--- src/rtl/mips_loader_pkg.sv ---
// Shared types and constants for the instruction memory loader: state
// encoding, frame geometry and the instruction word width used by the pipeline.
package mips_loader_pkg;

  localparam int INSTR_W        = 32;
  localparam int LEN_BYTES      = 2;
  localparam int BYTES_PER_WORD = 4;
  localparam int LEN_W          = 8 * LEN_BYTES;
  localparam int CNT_W          = $clog2(BYTES_PER_WORD);

  typedef enum logic [2:0] {
    IDLE,
    LEN_HI,
    LEN_LO,
    DATA,
    WRITE,
    CHK,
    DONE,
    ERR
  } loader_state_t;

  // States in which the loader is willing to take a stream byte.
  function automatic logic takes_byte(input loader_state_t s);
    return (s == LEN_HI) || (s == LEN_LO) || (s == DATA) || (s == CHK);
  endfunction

endpackage

--- src/rtl/inst_mem_loader_word_assembler.sv ---
// Packs stream bytes MSB-first into 32-bit words while keeping a running XOR
// of every data byte; word_full flags the byte that completes a word.
module word_assembler
  import mips_loader_pkg::*;
(
  input  logic               clock,
  input  logic               reset,
  input  logic               load_clear,
  input  logic               byte_en,
  input  logic [7:0]         byte_in,
  output logic [INSTR_W-1:0] word,
  output logic [7:0]         checksum,
  output logic               word_full
);

  logic [INSTR_W-1:0] word_q, word_d;
  logic [7:0]         xor_q, xor_d;
  logic [CNT_W-1:0]   cnt_q, cnt_d;

  always_comb begin
    word_d = word_q;
    xor_d  = xor_q;
    cnt_d  = cnt_q;
    if (load_clear) begin
      word_d = '0;
      xor_d  = '0;
      cnt_d  = '0;
    end else if (byte_en) begin
      word_d = {word_q[INSTR_W-9:0], byte_in};
      xor_d  = xor_q ^ byte_in;
      cnt_d  = cnt_q + 1'b1;
    end
  end

  always_ff @(posedge clock or negedge reset) begin
    if (!reset) begin
      word_q <= '0;
      xor_q  <= '0;
      cnt_q  <= '0;
    end else begin
      word_q <= word_d;
      xor_q  <= xor_d;
      cnt_q  <= cnt_d;
    end
  end

  assign word      = word_q;
  assign checksum  = xor_q;
  assign word_full = byte_en && (cnt_q == CNT_W'(BYTES_PER_WORD - 1));

endmodule

--- src/rtl/inst_mem_loader.sv ---
// Write side of the instruction memory: parses a length/data/checksum byte
// frame, writes words to consecutive addresses and releases the CPU on success.
module inst_mem_loader
  import mips_loader_pkg::*;
#(
  parameter int ADDR_W    = 10,
  parameter int MAX_WORDS = 1024
) (
  input  logic               clock,
  input  logic               reset,
  input  logic               start,
  input  logic [7:0]         byte_in,
  input  logic               byte_valid,
  output logic               byte_ready,
  output logic [ADDR_W-1:0]  mem_address,
  output logic [INSTR_W-1:0] mem_data,
  output logic               mem_wren,
  output logic               cpu_hold,
  output logic               done,
  output logic               error,
  output logic [ADDR_W:0]    words_loaded
);

  loader_state_t      state_q, state_d;
  logic [LEN_W-1:0]   len_q, len_d;
  logic [LEN_W-1:0]   len_now;
  logic [ADDR_W:0]    words_loaded_q, words_loaded_d, words_inc;
  logic [ADDR_W-1:0]  mem_address_q, mem_address_d;
  logic               accept;
  logic               load_clear;
  logic               data_en;
  logic               word_full;
  logic [7:0]         checksum;
  logic [INSTR_W-1:0] word;

  assign accept     = byte_valid && byte_ready;
  assign len_now    = {len_q[LEN_W-1:8], byte_in};
  assign words_inc  = words_loaded_q + 1'b1;
  assign data_en    = accept && (state_q == DATA);
  // A new load may only begin from a resting state, never mid-frame.
  assign load_clear = start && ((state_q == IDLE) || (state_q == DONE) || (state_q == ERR));

  word_assembler u_word_assembler (
    .clock      (clock),
    .reset      (reset),
    .load_clear (load_clear),
    .byte_en    (data_en),
    .byte_in    (byte_in),
    .word       (word),
    .checksum   (checksum),
    .word_full  (word_full)
  );

  always_ff @(posedge clock or negedge reset) begin
    if (!reset) begin
      state_q        <= IDLE;
      len_q          <= '0;
      words_loaded_q <= '0;
      mem_address_q  <= '0;
    end else begin
      state_q        <= state_d;
      len_q          <= len_d;
      words_loaded_q <= words_loaded_d;
      mem_address_q  <= mem_address_d;
    end
  end

  always_comb begin
    state_d = state_q;
    case (state_q)
      IDLE, DONE, ERR: if (start) state_d = LEN_HI;
      LEN_HI:          if (accept) state_d = LEN_LO;
      LEN_LO: begin
        if (accept) begin
          if (len_now == '0)                      state_d = CHK;
          else if (len_now > LEN_W'(MAX_WORDS))   state_d = ERR;
          else                                    state_d = DATA;
        end
      end
      DATA:            if (word_full) state_d = WRITE;
      WRITE:           state_d = (LEN_W'(words_inc) == len_q) ? CHK : DATA;
      CHK:             if (accept) state_d = (byte_in == checksum) ? DONE : ERR;
      default:         state_d = IDLE;
    endcase
  end

  // Counters advance as the WRITE cycle retires, so the address seen during
  // the write pulse is the count of words already stored.
  always_comb begin
    len_d          = len_q;
    words_loaded_d = words_loaded_q;
    mem_address_d  = mem_address_q;
    if (load_clear) begin
      len_d          = '0;
      words_loaded_d = '0;
      mem_address_d  = '0;
    end else if (accept && (state_q == LEN_HI)) begin
      len_d = {byte_in, len_q[7:0]};
    end else if (accept && (state_q == LEN_LO)) begin
      len_d = len_now;
    end else if (state_q == WRITE) begin
      words_loaded_d = words_inc;
      mem_address_d  = mem_address_q + 1'b1;
    end
  end

  always_comb begin
    byte_ready   = takes_byte(state_q);
    mem_wren     = (state_q == WRITE);
    mem_address  = mem_address_q;
    mem_data     = word;
    cpu_hold     = (state_q != DONE);
    done         = (state_q == DONE);
    error        = (state_q == ERR);
    words_loaded = words_loaded_q;
  end

endmodule

--- config.mk ---
export PLATFORM = asap7
export DESIGN_NAME = inst_mem_loader
export DESIGN_NICKNAME = d
export VERILOG_FILES = /design/src/rtl/mips_loader_pkg.sv /design/src/rtl/inst_mem_loader_word_assembler.sv /design/src/rtl/inst_mem_loader.sv
export SDC_FILE = /design/constraint.sdc
export NUM_CORES = 1
export LEC_CHECK = 0
export ABC_AREA = 1
export BUFFER_PORTS_ARGS = -buffer_cell BUFx2_ASAP7_75t_R
export CORE_MARGIN = 3
export CORE_UTILIZATION = 40
export CORNER = WC
export DETAILED_ROUTE_END_ITERATION = 10
export PLACE_DENSITY_LB_ADDON = 0.1
export SLEW_MARGIN = 15
export SYNTH_ARGS = -nofsm -noshare
export SYNTH_HDL_FRONTEND = slang
export SYNTH_HIERARCHICAL = 1
export SYNTH_MINIMUM_KEEP_SIZE = 0
export SYNTH_SLANG_ARGS = --single-unit
--- constraint.sdc ---
# times in ps, capacitances in fF
create_clock -name clock -period 570 [get_ports clock]
set_input_delay 57 -clock clock [delete_from_list [all_inputs] [get_ports clock]]
set_output_delay 57 -clock clock [all_outputs]
set_load 10 [all_outputs]
# After elaboration in Yosys (flattened, before gate mapping)
# Index checks and enable logic that the tools add are counted.
[op_classes] add_sub_neg=3 order_cmp=1 eq_ne=18 n_mux=27 bitwise_logic=1 reduce_logical=21
[ops] operator="2-to-1 mux 32 bit" n=2
[ops] operator="2-to-1 mux 11 bit" n=4
[ops] operator="2-to-1 mux 10 bit" n=4
[ops] operator="2-to-1 mux 16 bit" n=2
[ops] operator="2-to-1 mux 3 bit" n=8
[ops] operator="2-to-1 mux 8 bit" n=3
[ops] operator="case mux 3 bit (6 select lines)" n=1
[ops] operator="equality test 11 x 16 -> 1 bit" n=1
[ops] operator="greater-than comparator 16 x 11 -> 1 bit, second input constant" n=1
[ops] operator="zero test 16 bit" n=1
[ops] operator="equality test 3 bit, second input constant" n=4
[ops] operator="!= test 2 bit, second input constant" n=6
[ops] operator="adder 11 x 1 -> 11 bit, second input constant" n=1
[ops] operator="adder 10 x 1 -> 10 bit, second input constant" n=1
[ops] operator="equality test 8 bit" n=1
[ops] operator="nonzero test 2 bit" n=4
[ops] operator="XOR 8 bit" n=1
[ops] operator="equality test 3 x 2 -> 1 bit, second input constant" n=2
[ops] operator="logical AND 1 bit" n=6
[ops] operator="logical OR 1 bit" n=5
[ops] operator="AND reduction 5 bit" n=1
[ops] operator="2-to-1 mux 2 bit" n=2
[ops] operator="equality test 3 x 1 -> 1 bit, second input constant" n=1
[ops] operator="zero test 3 bit" n=1
[ops] operator="other kinds (8)" n=8
[totals] regBits=82 inputBits=12 output_inout_bits=58 wordCells=79

# Logic depth before layout (Yosys ltp)
[depth] ltp_word=9 mapped_depth=12 ltp_nobuf=12

# Modules after synthesis
# Netlist, hierarchy kept.
[modules_own_cells] module="inst_mem_loader" n_inst=1 cells_each=319 area_each_um2=41.466
[modules_own_cells] module="word_assembler" n_inst=1 cells_each=159 area_each_um2=27.265

# Least setup slack after synthesis
# Ideal clock, no wire load.
[synth_path] kind="register -> register" startpoint="register state_q[0]" endpoint="register state_q[1]" arrival_ps=456.8 t_required_ps=533.1 setup_slack_ps=76.4 stages_incl_launch_ff=10 n_path_buf=1 cell_sequence="DFFASRHQNx1 -> INVx1 -> AND3x1 -> BUFx3 -> AND2x2 -> OR3x1 -> OA21x2 -> NAND2x1 -> AND2x2 -> AOI21x1"
[synth_between] elab_chain_cells=9 word_cells_on_any_way=22 classes_between="eq/ne (12); mux (1); reduce/logical (9)"
[synth_rtl] item="start: declaration" line="inst_mem_loader.sv:24" rtl="loader_state_t state_q, state_d;"
[synth_rtl] item="start signal: assignment" line="inst_mem_loader.sv:61" rtl="state_q <= state_d;"
[synth_rtl] item="equality test 3 x 1 -> 1 bit / equality test 3 x 2 -> 1 bit (equally long branches)" line="mips_loader_pkg.sv:24" rtl="return (s == LEN_HI) || (s == LEN_LO) || (s == DATA) || (s == CHK);"
[synth_rtl] item="logical OR 1 bit (3 in a row)" line="mips_loader_pkg.sv:24"
[synth_rtl] item="logical AND 1 bit" line="inst_mem_loader.sv:36" rtl="assign accept = byte_valid && byte_ready;"
[synth_rtl] item="logical AND 1 bit *" line="inst_mem_loader.sv:39" rtl="assign data_en = accept && (state_q == DATA);"
[synth_rtl] item="named net data_en" line="inst_mem_loader.sv:31" rtl="logic data_en;"
[synth_rtl] item="logical AND 1 bit *" line="inst_mem_loader_word_assembler.sv:49" rtl="assign word_full = byte_en && (cnt_q == CNT_W'(BYTES_PER_WORD - 1));"
[synth_rtl] item="named net word_full" line="inst_mem_loader.sv:32" rtl="logic word_full;"
[synth_rtl] item="!= test 2 x 1 -> 1 bit (no source line) *"
[synth_rtl] item="AND reduction 5 bit (no source line) *"
# The timed path passes the listed nets; every way through them passes the cells marked *.
# A chain may end at the register's enable or synchronous reset.

# Worst setup path after layout
[layout_path] startpoint="register state_q[2]" endpoint="output port mem_wren"
[layout_between] elab_chain_cells=1
[layout_rtl] item="equality test 3 bit" line="inst_mem_loader.sv:109" rtl="mem_wren = (state_q == WRITE);"
[layout_rtl] item="end: declaration" line="inst_mem_loader.sv:17" rtl="output logic mem_wren,"
# Every way passes these cells.

==> key figures <==
Run status
  – Status: finished clean

Layout
  – Area of the multi-input gates: 29.3 µm²
  – Diode count: 0
  – Most common cell after layout, fill and taps aside: INVx1
  – Fin area: 80.7 µm²
  – Share of layout cells above drive strength 1: 25.2%
  – Post-layout net count: 633
  – Most frequent cells in the layout: INVx1, DFFASRHQNx1, TIEHIx1, BUFx2, NAND2x1
  – Fillcell total: 928
  – Area grow syn2layout: 17.5%
  – Reg area: 31.1 µm²

Place
  – # port buffers: 69
  – HPWL Detailed: 1140 µm
  – GP Congestion: 0.556
  – Placed Instance Area: 77.8 µm²

Yosys
  – Post-synth top area share: 45.2%
  – Cells after synthesis: 478
  – Yosys warning total: 33
  – Synth area leaders: DFFASRHQNx1, OAI22x1, INVx1
  – Post-synthesis cell type count: 38
  – FF+latch count, synth: 82
  – Synth Area per Inst: 0.144 µm²
  – Main synth FF type: DFFASRHQNx1
  – Post-synth top area cell: DFFASRHQNx1
  – Post-synthesis async set-or-reset flop share: 100%
  – Syn Std Cell Area: 68.7 µm²
  – Post-synthesis sequential area ratio: 45.2%

Clock tree
  – Worst skew pair latency: 97 ps
  – Num CTS Buffers: 9
  – Post-CTS setup buffers: 0
  – Longest Clk Path Bufs: 2
  – Clock tree root buffer cell: BUFx4
  – CTS sink count: 82
  – Clock tree from TritonCTS: done
  – H-Tree Depth: 3
  – Clock transition at path regs: 43 ps

Power
  – VDD IR-drop max: 0.00186 V
  – Leakage: 0.819 µW
  – Pwr dens: 7550 nW/µm²

Hold path
  – WHS Endpoint: len_q[6]$_DFFE_PN0P_
  – Worst Hold Class: in -> reg
  – Min-Delay Path Depth: 2
  – Worst hold path startpoint: byte_in[6]

Setup path
  – Critical Path End Type: primary output
  – Path type of the worst setup path: reg -> out
  – Critical Path Start Type: register
  – Crit path DAT: 475 ps
  – Cell count of the worst reg-to-reg path: 10
  – Worst path max stage delay: 122 ps
  – R2r setup slk: 40 ps
  – Crit path buffers/inverters: 3
  – CP Max Fanout: 14
  – Crit path max-delay cell type: DFFASRHQNx1
  – FF-to-FF End: u_word_assembler/word[14]$_DFFE_PN0P_
  – CP top delay family: buffers and inverters
  – Critical path, cell by cell: INVx1, NAND2x1, NOR2x1, BUFx3, BUFx3
  – Crit path top cell by count: BUFx3
  – RR Startpoint: state_q[2]$_DFFE_PN0P_
  – Req. time, crit path: 513 ps

Floorplan
  – Die Height: 19.1 µm
  – Placeable Area: 166 µm²
  – IO Count: 70
  – # rows: 47
  – Full die area: 365 µm²
  – Die W: 19.1 µm
  – Initial Util: 41.4%

STA
  – Worst slew pin tran: 151 ps
  – Slew Limit Headroom: 52.7%
  – Finish-stage setup viols: 0
  – Final Cycle Share: 93.4%
  – Setup Skew: 7.82 ps
  – Post-route setup TNS: 0 ps
  – Unrepaired setup endpoints after global routing: no
  – Final hold vios: 0
  – Tmin final: 532 ps
  – Maximum clock frequency: 1880 MHz
  – Final Slew Violations: 0

Detailed routing
  – Antenna violation net count after detailed routing: 0
  – DRC errors left: 0
  – M3 wire len: 734 µm
  – Routed wl M4: 122 µm
  – DR iter-0 viols: 117
  – Wl on M2: 572 µm
  – DR vias: 4681
  – Pre-Repair DR Iteration Count: 4
  – Vias/cell: 6.50
  – WL final: 1490 µm
  – Post-DR wirelength/cell: 2.07 µm

GRT
  – Largest net degree at the start of global routing: 52
  – Global-route usage over all layers: 4.98%
  – Overflow after GRT: 0
  – Global-route wire length before repair: 2320 µm
  – Number of global-route vias before repair: 4223

Run
  – Max-Cap Viols: 0
state kept, by name (all words and copies together) (netlist names):
signal / cells
len_q: 16
u_word_assembler/checksum: 8
u_word_assembler/word: 32
u_word_assembler/cnt_q: 2
state_q: 3
words_loaded: 11
mem_address: 10
worst reg2reg max path, delay by kind of cell, from the launching register on:
kind | cells | stage delay, ps
buffers and inverters | 5 | 199
AND/OR/NAND/NOR | 4 | 149
flip-flops | 1 | 122
AO/OA/AOI/OAI | 1 | 26
power breakdown:
part / leakage, µW / internal, µW / switching [µW] / total [µW]
Sequential: 0.157 / 149 / 35.2 / 184
Combinational: 0.635 / 119 / 224 / 344
Clock: 0.0263 / 29.2 / 52.1 / 81.3
cells in the mapped netlist (10+ instances only):
cell type	number
AND2x2	10
AND3x1	13
AO32x1	23
AOI21x1	25
BUFx2	27
DFFASRHQNx1	82
INVx1	96
NAND2x1	35
NOR2x1	24
OAI21x1	21
OAI22x1	32
XOR2x2	13
logic make-up after synthesis:
logic type                Yosys count  synth area share (%)
buffers and inverters             143                  12.0
DFF                                82                  45.2
other                               2                 0.127
xor gates and xnor gates           16                  3.73
AOI/OAI and AO/OA                 117                  21.1
and+or+nand+nor                   118                  17.8
worst max-delay path by stage:
stage                                 from                               endpoint  slack [ps]  cells after the start
floorplan           state_q[0]$_DFFE_PN0P_                 state_q[1]$_DFFE_PN0P_          76                      9
global placement    state_q[2]$_DFFE_PN0P_   u_word_assembler/word[0]$_DFFE_PN0P_          53                      5
detailed placement  state_q[2]$_DFFE_PN0P_  u_word_assembler/word[24]$_DFFE_PN0P_          42                     10
CTS                 state_q[2]$_DFFE_PN0P_                               mem_wren          15                      5
global route        state_q[2]$_DFFE_PN0P_                               mem_wren          11                      5
finish              state_q[2]$_DFFE_PN0P_                               mem_wren          38                      5
what timing repair did:
item / CTS / global route
hold buffers: 2 / 5
setup endpoints to repair: 1 / 1
pin swaps: 0 / 0
resized for setup: 1 / 1
hold endpoints to repair: 10 / 7
metal layers:
metal	global-route usage, %	vias up	share of wire, %
M2	10.4	2633	38
M4	1.98	61	8.2
M6	0	0	0
M7	0	-	0
M3	9.99	244	49
M5	1.82	0	4.2
M1	-	1743	-
metrics by stage:
step / cells / util [%] / setup slack, ps / hold WS (ps) / power [µW]
2_1_floorplan: 558 / - / 76.4 / 28.8 / 492
3_3_place_gp: 693 / 46.7 / 52.9 / 85.0 / 521
3_5_place_dp: 695 / 46.9 / 42.4 / 83.6 / 531
4_1_cts: 713 / 48.1 / 14.7 / 1.93 / 613
5_1_grt: 720 / 48.7 / 10.7 / 0.807 / 635
6_report: 720 / 48.7 / 37.8 / 5.41 / 609
cell type report:
type | count | share of cell area, %
clock buffer | 10 | 1.23
tie | 82 | 4.44
multi-input combinational | 251 | 36.3
inverter | 105 | 5.87
clock inverter | 6 | 1.03
timing repair buffer | 90 | 9.21
tap | 94 | 3.39
sequential | 82 | 38.5
Note: power is estimated with default switching activity, not from simulation.
